This design was run with modified .lib files in place of the original ASAP7 PDK's. Gate delays, capacitances and power were changed (see the excerpt below), so these are not the results of the original ASAP7. The PDK's .lef, .gds and wire RC files are unchanged.

[src/rtl/oled_pkg.sv]
// Shared types and constants for the SSD1306 power-up sequencer.
package oled_pkg;

   typedef enum logic [2:0] {
      IDLE,
      WAIT_NEXT,
      ACK,
      STOP,
      GAP
   } state_t;

   localparam int unsigned OLED_INIT_LEN = 25;
   localparam logic [7:0]  OLED_CTRL_CMD = 8'h00;
   localparam int unsigned IDX_W         = 5;

   // Index of the final byte in the stream (address, control, then the ROM).
   localparam logic [IDX_W-1:0] LAST_IDX = IDX_W'(OLED_INIT_LEN + 1);

endpackage

[src/rtl/oled_init_rom.sv]
// SSD1306 power-up command list, one byte per index.
module oled_init_rom
   import oled_pkg::*;
(
   input  logic [IDX_W-1:0] index,
   output logic [7:0]       data_c
);

   always_comb begin
      data_c = 8'h00;
      unique case (index)
         5'd0:  data_c = 8'hAE;
         5'd1:  data_c = 8'hD5;
         5'd2:  data_c = 8'h80;
         5'd3:  data_c = 8'hA8;
         5'd4:  data_c = 8'h3F;
         5'd5:  data_c = 8'hD3;
         5'd6:  data_c = 8'h00;
         5'd7:  data_c = 8'h40;
         5'd8:  data_c = 8'h8D;
         5'd9:  data_c = 8'h14;
         5'd10: data_c = 8'h20;
         5'd11: data_c = 8'h00;
         5'd12: data_c = 8'hA1;
         5'd13: data_c = 8'hC8;
         5'd14: data_c = 8'hDA;
         5'd15: data_c = 8'h12;
         5'd16: data_c = 8'h81;
         5'd17: data_c = 8'hCF;
         5'd18: data_c = 8'hD9;
         5'd19: data_c = 8'hF1;
         5'd20: data_c = 8'hDB;
         5'd21: data_c = 8'h40;
         5'd22: data_c = 8'hA4;
         5'd23: data_c = 8'hA6;
         5'd24: data_c = 8'hAF;
         default: data_c = 8'h00;
      endcase
   end

endmodule

[src/rtl/oled_init_sequencer.sv]
// Drives the I2C byte engine through one address+control+init-list transaction.
// OLED_SEQ_WATCHDOG_EN adds a per-byte timeout that aborts a stalled transfer.
module oled_init_sequencer
   import oled_pkg::*;
#(
   parameter logic [7:0]  ADDR_BYTE      = 8'h78,
   parameter int unsigned GAP_CYCLES     = 16,
   parameter int unsigned TIMEOUT_CYCLES = 1024
) (
   input  logic       clock,
   input  logic       reset,
   input  logic       start,
   output logic       busy,
   output logic       done,
   output logic       error,
   output logic       i2c_enable,
   output logic [7:0] i2c_command,
   output logic       i2c_ack,
   input  logic       i2c_next,
   input  logic       i2c_trouble
);

   localparam int unsigned GAP_W = $clog2(GAP_CYCLES);

   if (GAP_CYCLES < 8 || TIMEOUT_CYCLES < 2) begin : g_param_check
      $error("oled_init_sequencer: GAP_CYCLES must be >= 8 and TIMEOUT_CYCLES >= 2");
   end

   state_t           state, state_nxt;
   logic [IDX_W-1:0] idx, idx_nxt;
   logic [GAP_W-1:0] gap, gap_nxt;
   logic             busy_nxt, done_nxt, error_nxt, enable_nxt, ack_nxt;
   logic [7:0]       command_nxt;
   logic [7:0]       rom_data_c;

   // idx holds the byte currently on the bus; the next byte is ROM entry idx-1.
   oled_init_rom u_rom (
      .index  (idx - IDX_W'(1)),
      .data_c (rom_data_c)
   );

`ifdef OLED_SEQ_WATCHDOG_EN
   localparam int unsigned WD_W = $clog2(TIMEOUT_CYCLES);
   localparam logic [WD_W-1:0] WD_LAST = WD_W'(TIMEOUT_CYCLES - 1);
   logic [WD_W-1:0] wd, wd_nxt;
`endif

   always_ff @(posedge clock) begin
      if (reset) state <= IDLE;
      else       state <= state_nxt;
   end

   always_ff @(posedge clock) begin
      if (reset) begin
         idx         <= '0;
         gap         <= '0;
         busy        <= 1'b0;
         done        <= 1'b0;
         error       <= 1'b0;
         i2c_enable  <= 1'b0;
         i2c_ack     <= 1'b0;
         i2c_command <= 8'h00;
`ifdef OLED_SEQ_WATCHDOG_EN
         wd          <= '0;
`endif
      end else begin
         idx         <= idx_nxt;
         gap         <= gap_nxt;
         busy        <= busy_nxt;
         done        <= done_nxt;
         error       <= error_nxt;
         i2c_enable  <= enable_nxt;
         i2c_ack     <= ack_nxt;
         i2c_command <= command_nxt;
`ifdef OLED_SEQ_WATCHDOG_EN
         wd          <= wd_nxt;
`endif
      end
   end

   always_comb begin
      state_nxt   = state;
      idx_nxt     = idx;
      gap_nxt     = gap;
      busy_nxt    = busy;
      done_nxt    = 1'b0;
      error_nxt   = error;
      enable_nxt  = i2c_enable;
      ack_nxt     = i2c_ack;
      command_nxt = i2c_command;
`ifdef OLED_SEQ_WATCHDOG_EN
      wd_nxt      = wd;
`endif
      unique case (state)
         IDLE: begin
            if (start) begin
               command_nxt = ADDR_BYTE;
               enable_nxt  = 1'b1;
               busy_nxt    = 1'b1;
               error_nxt   = 1'b0;
               idx_nxt     = '0;
               state_nxt   = WAIT_NEXT;
`ifdef OLED_SEQ_WATCHDOG_EN
               wd_nxt      = '0;
`endif
            end
         end
         WAIT_NEXT: begin
            if (i2c_trouble) begin
               error_nxt = 1'b1;
               ack_nxt   = 1'b0;
               state_nxt = STOP;
            end else if (i2c_next) begin
               if (idx == LAST_IDX) begin
                  state_nxt = STOP;
               end else begin
                  idx_nxt     = idx + IDX_W'(1);
                  command_nxt = (idx == '0) ? OLED_CTRL_CMD : rom_data_c;
                  ack_nxt     = 1'b1;
                  state_nxt   = ACK;
               end
`ifdef OLED_SEQ_WATCHDOG_EN
            end else if (wd == WD_LAST) begin
               error_nxt = 1'b1;
               state_nxt = STOP;
            end else begin
               wd_nxt = wd + WD_W'(1);
`endif
            end
         end
         ACK: begin
            if (i2c_trouble) begin
               error_nxt = 1'b1;
               ack_nxt   = 1'b0;
               state_nxt = STOP;
            end else if (!i2c_next) begin
               ack_nxt   = 1'b0;
               state_nxt = WAIT_NEXT;
`ifdef OLED_SEQ_WATCHDOG_EN
               wd_nxt    = '0;
            end else if (wd == WD_LAST) begin
               error_nxt = 1'b1;
               ack_nxt   = 1'b0;
               state_nxt = STOP;
            end else begin
               wd_nxt = wd + WD_W'(1);
`endif
            end
         end
         STOP: begin
            // Engine closes the bus on its own once enable drops.
            enable_nxt = 1'b0;
            gap_nxt    = GAP_W'(GAP_CYCLES - 1);
            state_nxt  = GAP;
         end
         GAP: begin
            if (gap == '0) begin
               done_nxt  = 1'b1;
               busy_nxt  = 1'b0;
               state_nxt = IDLE;
            end else begin
               gap_nxt = gap - GAP_W'(1);
            end
         end
         default: state_nxt = IDLE;
      endcase
   end

endmodule

[config.mk]
export PLATFORM = asap7
export DESIGN_NAME = oled_init_sequencer
export DESIGN_NICKNAME = d
export VERILOG_FILES = /design/src/rtl/oled_pkg.sv /design/src/rtl/oled_init_rom.sv /design/src/rtl/oled_init_sequencer.sv
export SDC_FILE = /design/constraint.sdc
export NUM_CORES = 1
export LEC_CHECK = 0
export ABC_AREA = 1
export BUFFER_PORTS_ARGS = -buffer_cell BUFx2_ASAP7_75t_R
export CAP_MARGIN = 5
export CORE_MARGIN = 2
export CORE_UTILIZATION = 45
export CORNER = WC
export CTS_CLUSTER_SIZE = 10
export DETAILED_ROUTE_END_ITERATION = 7
export PLACE_DENSITY = 0.67
export SLEW_MARGIN = 20
export SYNTH_ARGS = -nofsm -noshare
export SYNTH_HDL_FRONTEND = slang
export SYNTH_SLANG_ARGS = --single-unit
export WC_NLDM_LIB_FILES = /design/modified/asap7sc7p5t_AO_RVT_SS_nldm_211120.lib /design/modified/asap7sc7p5t_INVBUF_RVT_SS_nldm_220122.lib /design/modified/asap7sc7p5t_OA_RVT_SS_nldm_211120.lib /design/modified/asap7sc7p5t_SIMPLE_RVT_SS_nldm_211120.lib /design/modified/asap7sc7p5t_SEQ_RVT_SS_nldm_220123.lib
[constraint.sdc]
# times in ps, capacitances in fF
create_clock -name clock -period 500 [get_ports clock]
set_input_delay 75 -clock clock [delete_from_list [all_inputs] [get_ports clock]]
set_output_delay 75 -clock clock [all_outputs]
set_load 1 [all_outputs]
[asap7_excerpts/config.mk]
# From asap7/config.mk (excerpt)
# A value set with ?= is a default, which the design's own settings replace.
export DONT_USE_CELLS          = *x1p*_ASAP7* *xp*_ASAP7*
export DONT_USE_CELLS          += SDF* ICG*
export PLACE_DENSITY ?= 0.60
export MIN_ROUTING_LAYER       ?= M2
export MIN_CLK_ROUTING_LAYER   ?= M4
export MAX_ROUTING_LAYER       ?= M7
[asap7_excerpts/tech.lef]
# From asap7/lef/asap7_tech_1x_201209.lef (excerpt)
LAYER M2
  TYPE ROUTING ;
  DIRECTION HORIZONTAL ;
  WIDTH 0.018 ;
  PITCH 0.045 0.036 ;
END M2
LAYER M3
  TYPE ROUTING ;
  DIRECTION VERTICAL ;
  PITCH 0.036 ;
  WIDTH 0.018 ;
END M3
LAYER M4
  TYPE ROUTING ;
  DIRECTION HORIZONTAL ;
  PITCH 0.048 ;
  WIDTH 0.024 ;
END M4
LAYER M5
  TYPE ROUTING ;
  DIRECTION VERTICAL ;
  PITCH 0.048 ;
  WIDTH 0.024 ;
END M5
LAYER M6
  TYPE ROUTING ;
  DIRECTION HORIZONTAL ;
  PITCH 0.064 ;
  WIDTH 0.032 ;
END M6
LAYER M7
  TYPE ROUTING ;
  DIRECTION VERTICAL ;
  PITCH 0.064 ;
  WIDTH 0.032 ;
  TYPE ROUTING ;
  DIRECTION VERTICAL ;
END M7
# From asap7/lef/asap7sc7p5t_28_R_1x_220121a.lef (excerpt)
SITE asap7sc7p5t
  CLASS CORE ;
  SIZE 0.054 BY 0.270 ;
END asap7sc7p5t
[asap7_excerpts/setRC.tcl]
# From asap7/setRC.tcl (excerpt)
# Resistance in kohm and capacitance in fF, per um of wire. Final timing uses extracted values instead.
set_layer_rc -layer M2 -resistance 4.62311E-02 -capacitance 1.84542E-01
set_layer_rc -layer M3 -resistance 3.63251E-02 -capacitance 1.53955E-01
set_layer_rc -layer M4 -resistance 2.03083E-02 -capacitance 1.89434E-01
set_layer_rc -layer M5 -resistance 1.93005E-02 -capacitance 1.71593E-01
set_layer_rc -layer M6 -resistance 1.18619E-02 -capacitance 1.76146E-01
set_layer_rc -layer M7 -resistance 1.25311E-02 -capacitance 1.47030E-01
set_wire_rc -signal -resistance 3.23151E-02 -capacitance 1.73323E-01
set_wire_rc -clock -resistance 5.13971E-02 -capacitance 1.44549E-01
[asap7_excerpts/modified/cells.lib]
/* modified .lib (not the original values) */
/* Excerpt of the modified library that the flow read. Cells: for some kinds of gate, the type with
   the most instances after synthesis of run 1. It also covers part of the worst setup path after
   layout of run 1. Some of that path's arcs have their delay table, with only the index points near
   the path's slews and loads. Where several tables fit an arc's edges, the slowest sets its delay;
   tables that set no delay on this path are left out. The other tables are samples, cut to their
   first index points. Units and nominal conditions, the same in each file, are given once.
   Everything else is left out. */
/* /design/modified/asap7sc7p5t_AO_RVT_SS_nldm_211120.lib (modified) */
library (asap7sc7p5t_AO_RVT_SS_nldm_211120) {
  delay_model : table_lookup;
  capacitive_load_unit (1,ff);
  leakage_power_unit : "1pW";
  time_unit : "1ps";
  voltage_unit : "1V";
  input_threshold_pct_fall : 50;
  input_threshold_pct_rise : 50;
  nom_voltage : 0.63;
  output_threshold_pct_fall : 50;
  output_threshold_pct_rise : 50;
  slew_lower_threshold_pct_fall : 10;
  slew_lower_threshold_pct_rise : 10;
  slew_upper_threshold_pct_fall : 90;
  slew_upper_threshold_pct_rise : 90;
  lu_table_template (delay_template_7x7_x1) {
    variable_1 : input_net_transition;
    variable_2 : total_output_net_capacitance;
  }
  power_lut_template (power_template_7x7_x1) {
    variable_1 : input_transition_time;
    variable_2 : total_output_net_capacitance;
  }
  cell (AO21x1_ASAP7_75t_R) {
    area : 0.08748;
    pin (Y) {
      direction : output;
      function : "(A1 * A2) + (B)";
      timing () {
        related_pin : "A2";
        timing_sense : positive_unate;
        timing_type : combinational;
        cell_fall (delay_template_7x7_x1) {
          index_1 ("40, 80, 160");
          index_2 ("1.44, 2.88");
          values ( \
            "50.7005, 60.0539", \
            "60.3873, 70.1137", \
            "73.4106, 83.2991" \
          );
        }
      }
    }
    pin (A1) {
      direction : input;
      capacitance : 0.421895;
      rise_capacitance : 0.421895;
      fall_capacitance : 0.415789;
    }
    pin (A2) {
      direction : input;
      capacitance : 0.433167;
      rise_capacitance : 0.432971;
      fall_capacitance : 0.433167;
    }
    pin (B) {
      direction : input;
      capacitance : 0.433896;
      rise_capacitance : 0.43078;
      fall_capacitance : 0.433896;
    }
  }
  cell (AOI21x1_ASAP7_75t_R) {
    area : 0.11664;
    leakage_power () {
      value : 1808.77;
    }
    pin (Y) {
      direction : output;
      function : "(!A1 * !B) + (!A2 * !B)";
      timing () {
        related_pin : "B";
        timing_sense : negative_unate;
        timing_type : combinational;
        when : "(A1 * !A2)";
        cell_fall (delay_template_7x7_x1) {
          index_1 ("20, 40, 80");
          index_2 ("1.44, 2.88, 5.76");
          values ( \
            "20.4427, 26.6862, 39.2352", \
            "27.5234, 35.5929, 48.5578", \
            "37.7287, 48.9292, 65.6488" \
          );
        }
      }
      internal_power () {
        related_pin : "B";
        when : "(!A1 * !A2)";
        rise_power (power_template_7x7_x1) {
          index_1 ("5, 10");
          index_2 ("0.36, 0.72");
          values ( \
            "0.343115, 0.347316", \
            "0.337202, 0.33943" \
          );
        }
      }
    }
    pin (A1) {
      direction : input;
      capacitance : 0.844149;
      rise_capacitance : 0.837064;
      fall_capacitance : 0.844149;
    }
    pin (A2) {
      direction : input;
      capacitance : 0.725989;
      rise_capacitance : 0.725989;
      fall_capacitance : 0.724144;
    }
    pin (B) {
      direction : input;
      capacitance : 0.874407;
      rise_capacitance : 0.874407;
      fall_capacitance : 0.872677;
    }
  }
}
/* /design/modified/asap7sc7p5t_INVBUF_RVT_SS_nldm_220122.lib (modified) */
library (asap7sc7p5t_INVBUF_RVT_SS_nldm_211120) {
  lu_table_template (delay_template_7x7_x1) {
    variable_1 : input_net_transition;
    variable_2 : total_output_net_capacitance;
  }
  cell (BUFx2_ASAP7_75t_R) {
    area : 0.0729;
    leakage_power () {
      value : 1584.16;
    }
    pin (Y) {
      direction : output;
      function : "A";
    }
    pin (A) {
      direction : input;
      capacitance : 0.54702;
      rise_capacitance : 0.54702;
      fall_capacitance : 0.546885;
    }
  }
  cell (BUFx6f_ASAP7_75t_R) {
    area : 0.1458;
    pin (Y) {
      direction : output;
      function : "A";
      timing () {
        related_pin : "A";
        timing_sense : positive_unate;
        timing_type : combinational;
        cell_fall (delay_template_7x7_x1) {
          index_1 ("20, 40, 80, 160");
          index_2 ("5.76, 11.52");
          values ( \
            "52.7957, 62.0545", \
            "64.1178, 73.328", \
            "81.1543, 90.9141", \
            "103.704, 114.142" \
          );
        }
      }
    }
    pin (A) {
      direction : input;
      capacitance : 1.20878;
      rise_capacitance : 1.20878;
      fall_capacitance : 1.20746;
    }
  }
  cell (INVx1_ASAP7_75t_R) {
    area : 0.04374;
    leakage_power () {
      value : 891.019;
    }
    pin (Y) {
      direction : output;
      function : "!A";
      timing () {
        related_pin : "A";
        timing_sense : negative_unate;
        timing_type : combinational;
        cell_rise (delay_template_7x7_x1) {
          index_1 ("5, 10, 20");
          index_2 ("0.72, 1.44");
          values ( \
            "17.09, 25.1521", \
            "20.1335, 28.2512", \
            "26.1612, 34.4495" \
          );
        }
      }
    }
    pin (A) {
      direction : input;
      capacitance : 0.503526;
      rise_capacitance : 0.503526;
      fall_capacitance : 0.502957;
    }
  }
}
/* /design/modified/asap7sc7p5t_OA_RVT_SS_nldm_211120.lib (modified) */
library (asap7sc7p5t_OA_RVT_SS_nldm_211120) {
  lu_table_template (delay_template_7x7_x1) {
    variable_1 : input_net_transition;
    variable_2 : total_output_net_capacitance;
  }
  cell (OAI21x1_ASAP7_75t_R) {
    area : 0.11664;
    leakage_power () {
      value : 2348.33;
    }
    pin (Y) {
      direction : output;
      function : "(!A1 * !A2) + (!B)";
      timing () {
        related_pin : "A1";
        timing_sense : negative_unate;
        timing_type : combinational;
        cell_rise (delay_template_7x7_x1) {
          index_1 ("5, 10");
          index_2 ("0.72, 1.44");
          values ( \
            "17.9834, 23.5481", \
            "19.6623, 25.2005" \
          );
        }
      }
    }
    pin (A1) {
      direction : input;
      capacitance : 1.01796;
      rise_capacitance : 1.01796;
      fall_capacitance : 1.0083;
    }
    pin (A2) {
      direction : input;
      capacitance : 0.865623;
      rise_capacitance : 0.865623;
      fall_capacitance : 0.863774;
    }
    pin (B) {
      direction : input;
      capacitance : 1.15588;
      rise_capacitance : 1.15497;
      fall_capacitance : 1.15588;
    }
  }
}
/* /design/modified/asap7sc7p5t_SIMPLE_RVT_SS_nldm_211120.lib (modified) */
library (asap7sc7p5t_SIMPLE_RVT_SS_nldm_211120) {
  lu_table_template (delay_template_7x7_x1) {
    variable_1 : input_net_transition;
    variable_2 : total_output_net_capacitance;
  }
  power_lut_template (power_template_7x7_x1) {
    variable_1 : input_transition_time;
    variable_2 : total_output_net_capacitance;
  }
  cell (AND2x2_ASAP7_75t_R) {
    area : 0.08748;
    leakage_power () {
      value : 2642.4;
    }
    pin (Y) {
      direction : output;
      function : "(A * B)";
      timing () {
        related_pin : "A";
        timing_sense : positive_unate;
        timing_type : combinational;
        cell_rise (delay_template_7x7_x1) {
          index_1 ("5, 10, 20");
          index_2 ("1.44, 2.88");
          values ( \
            "40.2309, 48.2976", \
            "42.2582, 50.321", \
            "45.9826, 54.0202" \
          );
        }
      }
    }
    pin (A) {
      direction : input;
      capacitance : 0.389322;
      rise_capacitance : 0.389322;
      fall_capacitance : 0.380324;
    }
    pin (B) {
      direction : input;
      capacitance : 0.426638;
      rise_capacitance : 0.426203;
      fall_capacitance : 0.426638;
    }
  }
  cell (NAND2x1_ASAP7_75t_R) {
    area : 0.08748;
    leakage_power () {
      value : 1111.69;
    }
    pin (Y) {
      direction : output;
      function : "(!A) + (!B)";
      internal_power () {
        related_pin : "B";
        rise_power (power_template_7x7_x1) {
          index_1 ("5, 10");
          index_2 ("0.72, 1.44");
          values ( \
            "0.28025, 0.289015", \
            "0.26874, 0.279716" \
          );
        }
      }
    }
    pin (A) {
      direction : input;
      capacitance : 1.15612;
      rise_capacitance : 1.15612;
      fall_capacitance : 1.11552;
    }
    pin (B) {
      direction : input;
      capacitance : 1.15556;
      rise_capacitance : 1.15544;
      fall_capacitance : 1.15556;
    }
  }
  cell (NAND2x2_ASAP7_75t_R) {
    area : 0.1458;
    pin (Y) {
      direction : output;
      function : "(!A) + (!B)";
      timing () {
        related_pin : "A";
        timing_sense : negative_unate;
        timing_type : combinational;
        cell_rise (delay_template_7x7_x1) {
          index_1 ("40, 80, 160");
          index_2 ("2.88, 5.76, 11.52");
          values ( \
            "40.2125, 52.125, 75.2049", \
            "54.2553, 69.6014, 93.601", \
            "73.8205, 94.6807, 127.426" \
          );
        }
      }
    }
    pin (A) {
      direction : input;
      capacitance : 2.23902;
      rise_capacitance : 2.23902;
      fall_capacitance : 2.16291;
    }
    pin (B) {
      direction : input;
      capacitance : 2.38869;
      rise_capacitance : 2.38869;
      fall_capacitance : 2.3858;
    }
  }
  cell (NOR2x1_ASAP7_75t_R) {
    area : 0.08748;
    leakage_power () {
      value : 1000.87;
    }
    pin (Y) {
      direction : output;
      function : "(!A * !B)";
    }
    pin (A) {
      direction : input;
      capacitance : 0.82738;
      rise_capacitance : 0.803521;
      fall_capacitance : 0.82738;
    }
    pin (B) {
      direction : input;
      capacitance : 0.840976;
      rise_capacitance : 0.840976;
      fall_capacitance : 0.839459;
    }
  }
  cell (NOR2x2_ASAP7_75t_R) {
    area : 0.1458;
    pin (Y) {
      direction : output;
      function : "(!A * !B)";
      timing () {
        related_pin : "A";
        timing_sense : negative_unate;
        timing_type : combinational;
        cell_fall (delay_template_7x7_x1) {
          index_1 ("40, 80, 160, 320");
          index_2 ("2.88, 5.76, 11.52, 23.04");
          values ( \
            "37.2464, 47.3425, 65.7177, 102.783", \
            "51.0719, 64.7632, 86.4314, 123.2", \
            "70.7131, 90.1452, 119.148, 164.117", \
            "99.3589, 125.544, 165.407, 228.026" \
          );
        }
      }
      timing () {
        related_pin : "B";
        timing_sense : negative_unate;
        timing_type : combinational;
        cell_rise (delay_template_7x7_x1) {
          index_1 ("20, 40, 80");
          index_2 ("1.44, 2.88");
          values ( \
            "22.0151, 28.354", \
            "27.3804, 35.7414", \
            "33.873, 45.1214" \
          );
        }
      }
    }
    pin (A) {
      direction : input;
      capacitance : 1.59291;
      rise_capacitance : 1.54752;
      fall_capacitance : 1.59291;
    }
    pin (B) {
      direction : input;
      capacitance : 1.69595;
      rise_capacitance : 1.69595;
      fall_capacitance : 1.69374;
    }
  }
  cell (OR3x1_ASAP7_75t_R) {
    area : 0.08748;
    leakage_power () {
      value : 1790.59;
    }
    pin (Y) {
      direction : output;
      function : "(A) + (B) + (C)";
      timing () {
        related_pin : "A";
        timing_sense : positive_unate;
        timing_type : combinational;
        cell_rise (delay_template_7x7_x1) {
          index_1 ("5, 10, 20");
          index_2 ("0.72, 1.44");
          values ( \
            "22.1384, 27.7469", \
            "24.1454, 29.7814", \
            "28.1479, 33.754" \
          );
        }
      }
    }
    pin (A) {
      direction : input;
      capacitance : 0.439343;
      rise_capacitance : 0.439343;
      fall_capacitance : 0.438751;
    }
    pin (B) {
      direction : input;
      capacitance : 0.408722;
      rise_capacitance : 0.403447;
      fall_capacitance : 0.408722;
    }
    pin (C) {
      direction : input;
      capacitance : 0.409139;
      rise_capacitance : 0.401992;
      fall_capacitance : 0.409139;
    }
  }
  cell (XNOR2x2_ASAP7_75t_R) {
    area : 0.16038;
    leakage_power () {
      value : 3542.36;
    }
    pin (Y) {
      direction : output;
      function : "(A * B) + (!A * !B)";
      timing () {
        related_pin : "A";
        timing_sense : positive_unate;
        timing_type : combinational;
        when : "B";
        cell_rise (delay_template_7x7_x1) {
          index_1 ("5, 10, 20");
          index_2 ("1.44, 2.88, 5.76");
          values ( \
            "41.8937, 49.6252, 62.9838", \
            "43.6323, 51.3665, 64.7265", \
            "47.059, 54.779, 68.1431" \
          );
        }
      }
    }
    pin (A) {
      direction : input;
      capacitance : 0.820994;
      rise_capacitance : 0.820253;
      fall_capacitance : 0.820994;
    }
    pin (B) {
      direction : input;
      capacitance : 0.7815;
      rise_capacitance : 0.7815;
      fall_capacitance : 0.70402;
    }
  }
}
/* /design/modified/asap7sc7p5t_SEQ_RVT_SS_nldm_220123.lib (modified) */
library (asap7sc7p5t_SEQ_RVT_SS_nldm_220123) {
  lu_table_template (delay_template_7x7) {
    variable_1 : input_net_transition;
    variable_2 : total_output_net_capacitance;
  }
  power_lut_template (passive_power_template_7x1) {
    variable_1 : input_transition_time;
  }
  cell (DFFHQNx1_ASAP7_75t_R) {
    area : 0.2916;
    leakage_power () {
      value : 2864.9;
    }
    pin (QN) {
      direction : output;
      function : "IQN";
      timing () {
        related_pin : "CLK";
        timing_sense : non_unate;
        timing_type : rising_edge;
        cell_fall (delay_template_7x7) {
          index_1 ("80, 160");
          index_2 ("2.88, 5.76");
          values ( \
            "106.423, 124.334", \
            "120.447, 138.359" \
          );
        }
      }
    }
    pin (CLK) {
      direction : input;
      capacitance : 0.384109;
      rise_capacitance : 0.384048;
      fall_capacitance : 0.384109;
      internal_power () {
        when : "(!D * !QN)";
        fall_power (passive_power_template_7x1) {
          index_1 ("5, 10, 20");
          values ( \
            "0.812344, 0.808558, 0.801184" \
          );
        }
      }
    }
    pin (D) {
      direction : input;
      capacitance : 0.451264;
      rise_capacitance : 0.451264;
      fall_capacitance : 0.446045;
    }
    ff (IQN,IQNN) {
      clocked_on : "CLK";
      next_state : "!D";
    }
  }
}
(results with the modified .lib)
# Word-level counts from Yosys, hierarchy flattened
# Memory sizes are Yosys's and may differ from the RTL's.
# Index checks and enable logic that the tools add are counted.
# classes
add_sub_neg	3
n_mul	0
div_mod_pow	0
order_cmp	0
n_eq_ne	15
n_shift	0
muxes	35
bitwise_logic	1
reduce_logical	18
# ops
operator	count
$mux 8	5
$mux 5	4
$mux 3	6
$pmux 8 s2	1
$pmux 3 s5	1
$ne 2x2->1 const B	6
$reduce_bool 2->1	6
$mux 1	11
$pmux 5 s2	1
$ne 3x3->1 const B	3
$pmux 1 s2	4
$pmux 4 s2	1
$reduce_and 4->1	2
$eq 3x2->1 const B	2
$reduce_and 3->1	2
$add 5x1->5 const B	1
$eq 5x5->1 const B	1
$logic_not 5->1	1
$reduce_and 5->1	1
$sub 5x1->5 const B	1
$logic_not 4->1	1
$mux 4	1
$reduce_and 2->1	2
$reduce_or 2->1	2
other kinds (6)	6
# totals
ff_bits	25
latch_bits	0
ram_bits	0
romBits	256
input_bits	5
out_inout_bits	13
elab_cells	82
memories	1
# mem_list
memory	depth	word_bits	rd	rd_ports_with_merged_regs	write_ports	line	text
(no name shown)	32	8	1	0	0	oled_init_rom.sv:11	unique case (index)

# Longest topological paths before layout
# Gate-level depths: netlist of run 1.
# An unclocked memory read counts as a cell.
# logic_depth
ltp_word	7
ltp_mapped	8
depth_no_buf	8

# Hierarchy
# From an unflattened synthesis of run 1, not the netlist that was laid out.
# hier_totals
cells_unflattened	278
area_unflattened_um2	32.747
# modules_own_cells
mod	instances	cells_each	area_each_um2	seq_area_each_um2
oled_init_sequencer	1	207	24.801	7.290
oled_init_rom	1	71	7.946	0.000

# Least setup slack after synthesis of run 1
# OpenSTA, ideal clock, no wires.
# synth_timing
path_kind	register to register
startpoint	register idx[1]
endpoint	register i2c_command[4]
setup_ps	28.1
arrival_time_ps	469.6
t_required_ps	471.9
slack_ps	2.3
path_stages_with_launch	8
n_path_buf	1
period_less_slack_ps	497.7
path_cell_list	DFFHQNx1 > BUFx2 > XNOR2x2 > NOR2x1 > INVx1 > AOI21x1 > NOR2x1 > AOI21x1
# synth_between
elab_chain_cells	7
word_cells_on_any_way	11
classes_between	1 x add/sub; 2 x eq/ne; 5 x mux; 2 x reduce/logical; 1 x memory
# synth_lines
element	line	text
start, declared	oled_init_sequencer.sv:30	logic [IDX_W-1:0] idx, idx_nxt;
start signal, assigned	oled_init_sequencer.sv:67	idx <= idx_nxt;
$sub 5x1->5	oled_init_sequencer.sv:38	.index (idx - IDX_W'(1)),
$mem_v2 32x8	--	
$mux 8	oled_init_sequencer.sv:118	command_nxt = (idx == '0) ? OLED_CTRL_CMD : rom_data_c;
$mux 8	oled_init_sequencer.sv:114	if (idx == LAST_IDX) begin
$mux 8	oled_init_sequencer.sv:113	end else if (i2c_next) begin
$mux 8	oled_init_sequencer.sv:109	if (i2c_trouble) begin
$pmux 8 s2	oled_init_sequencer.sv:94	unique case (state)
end signal, assigned	oled_init_sequencer.sv:74	i2c_command <= command_nxt;
end, declared	oled_init_sequencer.sv:17	output logic [7:0] i2c_command,
# Several ways; a longest one is shown, not always the timed one. The select of a mux whose other input is x is not followed.
# A chain may end at the register's enable or synchronous reset.

# Worst setup path in the final report of run 1
# layout_timing
startpoint	register state[1]
endpoint	register i2c_command[7]
# layout_between
elab_chain_cells	3
word_cells_on_any_way	9
classes_between	5 x eq/ne; 1 x mux; 3 x reduce/logical
# layout_lines
element	line	text
start, declared	oled_init_sequencer.sv:29	state_t state, state_nxt;
start signal, assigned	oled_init_sequencer.sv:50	else state <= state_nxt;
$eq 3x1->1 or $logic_not 3->1 (tied branches)	oled_init_sequencer.sv:94	
$ne 2x2->1 (no line) or $reduce_bool 2->1 (tied branches)	--	
$reduce_and 5->1 (no line)	--	
# Several ways; a longest one is shown, not always the timed one.

# Cells and area after synthesis of run 1, for the excerpt's cell types
# synth_cell_usage
lib_cell	count	area_um2
AOI21x1	41	4.782
INVx1	31	1.356
DFFHQNx1	25	7.290
NAND2x1	23	2.012
NOR2x1	21	1.837
AO21x1	19	1.662
OAI21x1	16	1.866
AND2x2	8	0.700
NOR2x2	6	0.875
OR3x1	6	0.525
BUFx2	6	0.437
NAND2x2	5	0.729
BUFx6f	4	0.583
XNOR2x2	1	0.160
other types (16)	42	5.263
total	254	30.079

# Cell delays on the worst setup path of the routed design of run 1
# Loads are pin plus wire capacitance. Wire resistance can move a delay away from a plain table lookup.
# layout_path_start
path_kind	register to register
launch_clock_arrival_ps	122.9
# layout_arcs
lib_cell	arc	edges	input_wire_delay_ps	input_transition_ps	load_cap_fF	arc_delay_ps
DFFHQNx1	CLK -> QN	rise -> fall	0.0	98.5	3.45	113.1
NAND2x2	A -> Y	fall -> rise	0.2	57.8	8.53	70.8
NOR2x2	A -> Y	rise -> fall	1.0	97.3	6.22	71.7
AO21x1	A2 -> Y	fall -> fall	0.3	75.6	2.81	68.4
BUFx6f	A -> Y	fall -> fall	0.4	44.3	6.24	66.2
AOI21x1	A2 -> Y	fall -> rise	1.6	31.6	1.01	27.4
AOI21x1	B -> Y	rise -> fall	0.1	36.4	1.78	28.0
NOR2x2	B -> Y	fall -> rise	0.1	45.4	0.53	22.7
# layout_capture
arrival_time_ps	595.1
t_required_ps	603.1
slack_ps	8.0

(results with the modified .lib)
==> impl_results.md, run 1 <==
* Status: finished, final reports clean
* Share of cells above drive strength 1 at 40.1%
* Compound-Gate Fraction of Synth Area at 33.4%
* Nets at 320
* DRC violation count after routing at 0
* Final Core Density at 58.8%
* Max-slew violations at 0
* Final Setup Violations at 0
* Cell taking the most area after synthesis: DFFHQNx1
* Most frequent cell after synthesis: AOI21x1
* RSZ-0062 raised after global routing: true
* CP Class: reg -> reg
* Simple-gate share of the synthesized area at 31.2%
* Final HPWL DP at 455 um
* FF-to-FF path depth at 7
* Placement Cell Area at 34.9 um^2
* Power Dens Cells at 5320 mW/mm^2
* Maximum clock frequency at 2030 MHz
* Drt wl/cell at 1.47 um
* Worst-path maximum fanout at 7
* Cts hold-fix bufs at 0
* Layout area overhead at 24.0%
* CTS tree: done
* Max-cap violations at 0
* Post-synthesis sequential area ratio at 24.2%
* Antenna cell count at 0
* Mapped Cells at 254
* Static Leakage at 516 nW
* Slew HR at 48.7%
* Final ANT Viol Nets at 0
* Die Area at 148 um^2
* Multi-input logic area at 20.4 um^2
* DRT Pass-1 Iters at 2
* Routability cong. at 0.552
* Period utilization at 98.4%
* DR iter-0 viols at 25
* Via count at 2200
* Cell area after synthesis at 30.1 um^2
* Final min period at 492 ps
* Yosys top cell area share at 24.2%
* Required @ worst endpoint at 603 ps
* Die height at 12.2 um
* Register Area at 7.36 um^2
* Clk root buf: BUFx2
* Synth Flop Type: DFFHQNx1
* Std-Cell Rows at 29
* Post-route cell area at 37.3 um^2
* Clock sink total at 25
* CORE AREA at 63.4 um^2
* Critical path arrival at 595 ps
* H-tree levels at 1
* Ranking of synthesized cells by instance count: AOI21x1, INVx1, DFFHQNx1
* Critical Path Source Type: register
* All-Layer GR Usage at 4.57%
* #FFs+latches synth at 25
* Warnings from Yosys at 1
* # port buffers at 17
* Max VDD drop at 1620 uV
* Worst skew pair latency at 124 ps
* Slew @ Worst Pin at 164 ps
* Global-route wire length before repair at 926 um
* FILL cells at 353
* Adder-Cell Fraction of Synth Area at 0%
* Pin count of the biggest net entering global routing at 15
* Top cells by area, synth: DFFHQNx1, AOI21x1, NAND2x1
* Asr flop ratio synth at 0%
* Clock-pin slew on the worst setup and hold paths at 99 ps
* DR vias/cell at 5.91
* Syn avg cell area at 0.118 um^2
* Total global routing overflow at 0
* Total wire length at 546 um
* Endpoint class of the critical path: register
* CTS buffer count at 3
* Hold Path Class: in -> reg
* Clk_skew at 11.4 ps
* Vias in the first global route at 2043
* XOR/XNOR Fraction of Synth Area at 0.533%
* Netlist cell types at 30
* Largest family of logic cells by synthesized area: compound AO/OA/AOI/OAI gates
* Hold Path Depth at 2
* CTS max path bufs at 2
* Final Hold Fails at 0
* Net Count, Synth at 259
* Initial Utilization at 47.4%
* Die X at 12.2 um
* I/O pin cnt at 18
layout by cell type, fill, tap and decap left out, types with 4 or more instances in the layout:
cell	instances
AND2x2	7
AND3x1	5
AO21x1	19
AOI21x1	41
BUFx2	51
BUFx3	9
BUFx6f	8
DFFHQNx1	20
DFFHQNx2	5
INVx1	27
INVx2	9
NAND2x1	22
NAND2x2	6
NOR2x1	18
NOR2x2	10
NOR3x1	5
OA21x2	4
OAI21x1	16
OR2x2	5
OR3x1	6
final timing paths:
kind	to	slack (ps)	startpoint
worst min-delay path	gap[0]	32	reset
worst max register to register	i2c_command[7]	8	state[1]
worst max-delay path	i2c_command[7]	8	state[1]
worst min register to register	gap[1]	85	gap[1]
sequential cells by signal, indices dropped and copies added, names as in the netlist, 3 cells and up:
name         flops
gap              4
idx              5
state            3
i2c_command      8
metal layers:
metal	GRT usage [%]	routed length [um]	share of wire, %
M6	0	0	0
M3	9.02	263	48
M4	1.38	35	6.4
M2	11.0	236	43
M5	0.627	10	1.8
M7	0	0	0
through the flow:
stage,std cells,hold slack (ps),setup slack (ps),total power [W],TNS [ps]
after floorplan,254,82.2,2.27,0.000161,0
after global placement,355,86.0,-12.7,0.000176,-30.9
after detailed placement,355,86.4,-21.1,0.000176,-71.7
after CTS,364,32.6,-2.50,0.000194,-3.79
after global routing,372,33.6,-18.2,0.000205,-139
final,372,32.2,8.04,0.000198,0
critical path, stage by stage, from the launching register on:
cell and delay (ps):
DFFHQNx1 113, NAND2x2 71, NOR2x2 72, AO21x1 68, BUFx6f 66, AOI21x1 27
AOI21x1 28, NOR2x2 23
power by group:
group	switching [W]	leakage (nW)	internal, W
logic	0.0000363	451	0.0000416
clock network	0.0000126	2.82	0.00000651
registers	0.00000339	61.9	0.0000973
kinds of logic (layout without fill, tap and decap cells):
family	count (synthesis)	after routing
AOI/OAI and AO/OA	89	89
xor gates and xnor gates	1	1
buffers and inverters	49	108
DFF	25	25
and+or+nand+nor	90	91
final cells by class:
class                      count  area share [%]
multi-input combinational    181            54.8
sequential                    25            19.7
timing repair buffer          66            14.9
inverter                      38            5.32
tap                           58            4.53
clock buffer                   3           0.586
clock inverter                 1           0.117
what timing repair did:
item,4_1_cts,5_1_grt
cloned,1,0
resized for setup,10,16
setup buffers,4,8
endpoints found under the setup margin,12,18
endpoints found under the hold margin,0,0
pin swaps,3,17
No activity file was read; power rests on OpenSTA's default activity.
==> inputs of run 2 (changes only) <==
Settings changed: ABC_CLOCK_PERIOD_IN_PS set to 500, CTS_BUF_LIST set to BUFx4_ASAP7_75t_R BUFx8_ASAP7_75t_R.
(results with the modified .lib)
==> impl_results.md, run 2 (synthesis gave the netlist of run 1 again) <==
* Status: finished, final reports clean
* Std-Cell Rows at 29 (unchanged)
* Final min period at 484 ps (-8.02 ps)
* Clock sink total at 25 (unchanged)
* Critical Path Source Type: register
* Clk root buf: BUFx4
* Share of cells above drive strength 1 at 38.3% (-1.8 points)
* Total wire length at 540 um (-1.1%)
* Hold Path Class: in -> reg
* RSZ-0062 raised after global routing: true
* Max-cap violations at 0 (unchanged)
* DR iter-0 viols at 28 (+12%)
* Max-slew violations at 0 (unchanged)
* Finished Layout Cells at 366 (-1.6%)
* Via count at 2200 (unchanged)
* CORE AREA at 63.4 um^2 (unchanged)
* Routability cong. at 0.552 (unchanged)
* Die height at 12.2 um (unchanged)
* Critical path, cell by cell: BUFx6f > BUFx2 > AOI21x1 > NOR2x2 > AOI21x1 > OAI21x1 > AOI21x1 > NOR2x2
* Logic pwr share at 37.8% (-1.7 points)
* Endpoint class of the critical path: register
* Setup WS pre-CTS at -21.1 ps (unchanged)
* Min Hold Slack at 31.5 ps (-0.696 ps)
* CTS tree: done
* Antenna cell count at 0 (unchanged)
* Nets at 314 (-1.9%)
* Final Hold Fails at 0 (unchanged)
* Power Dens Cells at 5450 mW/mm^2 (+2.4%)
* Die X at 12.2 um (unchanged)
* Pin count of the biggest net entering global routing at 15 (unchanged)
* Final ANT Viol Nets at 0 (unchanged)
* Critical path arrival at 611 ps (+16 ps)
* Most flops, register: i2c_command
* Fin worst setup slack at 16.1 ps (+8.02 ps)
* Placed cells at 355 (unchanged)
* Vias in the first global route at 2022 (-1.0%)
* Final Setup Violations at 0 (unchanged)
* Clock Power Share at 11.9% (+2.2 points)
* Layout area overhead at 21.9%
* All-Layer GR Usage at 4.58% (+0.0092 points)
* Drt wl/cell at 1.48 um (+0.52%)
* Clock-pin slew on the worst setup and hold paths at 60 ps (-38 ps)
* Cts hold-fix bufs at 0 (unchanged)
* Slew HR at 48.9% (+0.20 points)
* Internal at 0.000148 W (+1.4%)
* Crit-path slowest cell: DFFHQNx2
* Slowest cell delay on critical path at 129 ps (+16 ps)
* DRT Pass-1 Iters at 2 (unchanged)
* Worst skew pair latency at 130 ps (+7 ps)
* Sequential fraction of design power at 50.3% (-0.5 points)
* Global-route wire length before repair at 923 um (-0.32%)
* Max FFs per register at 8 (unchanged)
* Clk_skew at 6.08 ps (-5.34 ps)
* Net Sw Frac at 25.9% (-0.52 points)
* Die Area at 148 um^2 (unchanged)
* Sw Pwr at 0.0000517 W (-1.3%)
* I/O pin cnt at 18 (unchanged)
* DR vias/cell at 6.01 (+1.6%)
* Initial Utilization at 47.4% (unchanged)
* CTS buffer count at 3 (unchanged)
* Top cell by count, worst path: AOI21x1
* Commonest cells after routing, fill and taps aside: BUFx2, AOI21x1, INVx1
* Total global routing overflow at 0 (unchanged)
* Static Leakage at 503 nW (-2.6%)
* Period utilization at 96.8% (-1.6 points)
* H-tree levels at 1 (unchanged)
* Required @ worst endpoint at 627 ps (+24 ps)
* Final HPWL DP at 455 um (unchanged)
* Largest regs: i2c_command (8), idx (5), gap (4)
* Slew @ Worst Pin at 164 ps (-0.637 ps)
* Max VDD drop at 1380 uV (-15%)
* Worst-path maximum fanout at 6 (-1)
* Maximum clock frequency at 2070 MHz (+1.7%)
* CTS max path bufs at 2 (unchanged)
* CP Class: reg -> reg
* # port buffers at 17 (unchanged)
* Commonest non-fill, non-tap cell in the layout: BUFx2
* DRC violation count after routing at 0 (unchanged)
-- run 2: power groups by stage --
| stage | Clock (W) | Combinational, W | Sequential (W) |
|---|---|---|---|
| CTS | 0.0000243 | 0.0000733 | 0.000100 |
| floorplan | 0 | 0.0000590 | 0.000102 |
| global placement | 0 | 0.0000720 | 0.000104 |
| global route | 0.0000259 | 0.0000795 | 0.000101 |
| detailed placement | 0 | 0.0000723 | 0.000104 |
| finish | 0.0000237 | 0.0000755 | 0.000101 |
-- run 2: per-stage QoR --
step	power [W]	area [um^2]	TNS (ps)	utilization, %
floorplan	0.000161	30.1	0	-
global placement	0.000176	34.9	-30.9	55.1
detailed placement	0.000176	34.9	-71.7	55.1
CTS	0.000198	35.6	0	56.1
global route	0.000206	36.7	-18.1	57.8
finish	0.000200	36.7	0	57.8
-- run 2: per-layer routing --
layer / routed length, um / share of wire, % / vias up / track usage, %
M5: 10 / 1.9 / 0 / 0.709
M2: 233 / 43 / 1175 / 11.0
M4: 36 / 6.7 / 11 / 1.38
M7: 0 / 0 / - / 0
M3: 260 / 48 / 76 / 8.98
M6: 0 / 0 / 0 / 0
M1: - / - / 938 / -
-- run 2: path summary, 6_finish.rpt --
path                     to  slack (ps)    from  cells past startpoint
min                  gap[0]          31   reset                      2
max reg2reg  i2c_command[7]          16  idx[2]                      8
min reg2reg          gap[1]          85  gap[1]                      1
max          i2c_command[7]          16  idx[2]                      8
-- run 2: area by class of cell --
cell class / instances / area, um^2
clock inverters: 1 / 0.0437
well taps: 58 / 1.69
repair buffers: 60 / 4.99
clock buffers: 3 / 0.306
fillers: 352 / 26.8
inverters: 38 / 1.97
multi-input cells: 181 / 20.3
flip-flops and latches: 25 / 7.36
-- run 2: worst max-delay path: cells and delay by family, from the launching register on --
| family | cells | cell delay [ps] |
|---|---|---|
| simple gates | 2 | 86 |
| flops | 1 | 129 |
| buf+inv | 2 | 135 |
| compound gates | 4 | 129 |
-- run 2: repair_timing --
action                                  CTS  global route
resized for setup                         4            17
endpoints found under the setup margin    8            18
cloned                                    1             0
setup buffers                             2             4
pin swaps                                 0            15
==> inputs of run 3 (changes only) <==
Settings changed: MAX_ROUTING_LAYER set to M5.
(results with the modified .lib)
==> impl_results.md, run 3 (synthesis gave the netlist of run 1 again) <==
* Drt wl/cell at 1.54 um (+4.2%)
* Slowest cell delay on critical path at 129 ps (about the same)
* M3 routed WL at 272 um (+4.6%)
* Largest regs: i2c_command (8), idx (5), gap (4)
* FF-to-FF path depth at 8 (unchanged)
* CTS max path bufs at 2 (unchanged)
* DRC violation count after routing at 0 (unchanged)
* CTS tree: done
* Clock sink total at 25 (unchanged)
* Commonest non-fill, non-tap cell in the layout: BUFx2
* Hold Path Depth at 2 (unchanged)
* RSZ-0062 raised after global routing: true
* Clk root buf: BUFx4
* Share of cells above drive strength 1 at 38.2% (-0.12 points)
* CP top delay family: simple AND/OR/NAND/NOR gates
* Pwr Total at 0.000201 W (+0.41%)
* Global-route wire length before repair at 935 um (+1.3%)
* Worst skew pair latency at 131 ps (about the same)
* Fin worst setup slack at 12.5 ps (-3.52 ps)
* Antenna cell count at 0 (unchanged)
* Commonest cells after routing, fill and taps aside: BUFx2, AOI21x1, INVx1
* Static Leakage at 506 nW (+0.72%)
* Worst-path maximum fanout at 6 (unchanged)
* DRT Pass-1 Iters at 3 (+1)
* Total global routing overflow at 0 (unchanged)
* Pin count of the biggest net entering global routing at 15 (unchanged)
* Slew HR at 49.0% (+0.15 points)
* Die X at 12.2 um (unchanged)
* H-tree levels at 1 (unchanged)
* Routability cong. at 0.615 (+12%)
* Setup WS pre-CTS at -19.7 ps (+1.41 ps)
* Std-Cell Rows at 29 (unchanged)
* Via count at 2205 (+0.23%)
* Clk_skew at 7.17 ps (+1.09 ps)
* Buf+Inv Stages, Crit Path at 2 (unchanged)
* Status: finished, final reports clean
* Period utilization at 97.5% (+0.70 points)
* Final min period at 487 ps (+3.52 ps)
* Final Core Density at 58.0% (+0.21 points)
* Total wire length at 564 um (+4.4%)
* DR iter-0 viols at 30 (+7.1%)
* Cts hold-fix bufs at 0 (unchanged)
* Final Setup Violations at 0 (unchanged)
* Maximum clock frequency at 2050 MHz (-0.72%)
* Die Area at 148 um^2 (unchanged)
* Final ANT Viol Nets at 0 (unchanged)
* Die height at 12.2 um (unchanged)
* Critical path, cell by cell: BUFx6f > BUFx3 > OR3x1 > NAND2x1 > NAND2x1 > AOI21x1 > AOI21x1 > NOR2x2
* M2 WL at 247 um (+6.0%)
* Vias in the first global route at 2032 (+0.49%)
* All-Layer GR Usage at 6.04% (+1.5 points)
* Max VDD drop at 1430 uV (+3.5%)
* Hold Path Class: in -> reg
* # port buffers at 17 (unchanged)
* Endpoint class of the critical path: register
* CTS buffer count at 3 (unchanged)
* CORE AREA at 63.4 um^2 (unchanged)
* Max-slew violations at 0 (unchanged)
* Max FFs per register at 8 (unchanged)
* Clock-pin slew on the worst setup and hold paths at 61 ps (about the same)
* FILL cells at 342 (-2.8%)
* Most flops, register: i2c_command
* Max-cap violations at 0 (unchanged)
* Crit-path slowest cell: DFFHQNx2
* Final Hold Fails at 0 (unchanged)
* Power Dens Cells at 5450 mW/mm^2 (about the same)
* Slew @ Worst Pin at 163 ps (-0.496 ps)
* Nets at 315 (+0.32%)
* Required @ worst endpoint at 610 ps (-17 ps)
* DR vias/cell at 6.01 (about the same)
* CP Class: reg -> reg
* Final HPWL DP at 454 um (about the same)
* Layout area overhead at 22.3%
* Critical Path Source Type: register
* Critical path arrival at 597 ps (-14 ps)
* WP depth at 8 (unchanged)
* M4 WL at 34 um (-5.6%)
* I/O pin cnt at 18 (unchanged)
* Initial Utilization at 47.4% (unchanged)
## run 3: changes by cell type in the layout (fill, tap and decap cells not counted), sizes merged
cell | before | now
BUF | 63 | 64
## run 3: final timing paths
check / start / endpoint / slack, ps
setup / recovery: idx[2] / i2c_command[1] / 13
hold / removal: reset / gap[0] / 32
setup reg to reg: idx[2] / i2c_command[1] / 13
hold reg to reg: gap[1] / gap[1] / 86
## run 3: area by class of cell
class / instances / area, um^2 / area share (%)
Sequential cell: 25 / 7.36 / 20.0
Timing Repair Buffer: 61 / 5.10 / 13.9
Inverter: 38 / 1.98 / 5.39
Tap cell: 58 / 1.69 / 4.60
Multi-Input combinational cell: 181 / 20.3 / 55.2
Clock inverter: 1 / 0.0437 / 0.119
Clock buffer: 3 / 0.306 / 0.832
## run 3: repair_timing
action                                  in CTS  in global routing
resized for setup                            4                 18
setup buffers                                3                  4
pin swaps                                    2                 13
gates cloned                                 1                  0
endpoints found under the setup margin       8                 18
hold endpoints to repair                     0                  0
## run 3: per-layer routing
metal	global-route usage [%]	vias to the layer above	share of wire (%)
M1	-	940	-
M2	11.3	1192	44
M3	9.00	64	48
M4	1.49	9	6.0
M5	0.627	0	1.6
M6	-	0	0
M7	-	-	0
## run 3: power by group
| group | switching, W | internal (W) | total (W) |
|---|---|---|---|
| Sequential | 0.00000375 | 0.0000968 | 0.000101 |
| Clock | 0.0000126 | 0.0000111 | 0.0000238 |
| Combinational | 0.0000359 | 0.0000399 | 0.0000761 |
| Total | 0.0000522 | 0.000148 | 0.000201 |
## run 3: per-stage QoR
stage	setup TNS [ps]	hold WS [ps]	area, um^2	cells
6_report	0	32.0	36.8	367
5_1_grt	-11.5	36.2	36.8	367
4_1_cts	0	33.6	35.7	363
3_5_place_dp	-69.8	86.7	34.9	355
3_3_place_gp	-31.0	86.0	34.9	355
2_1_floorplan	0	82.2	30.1	254
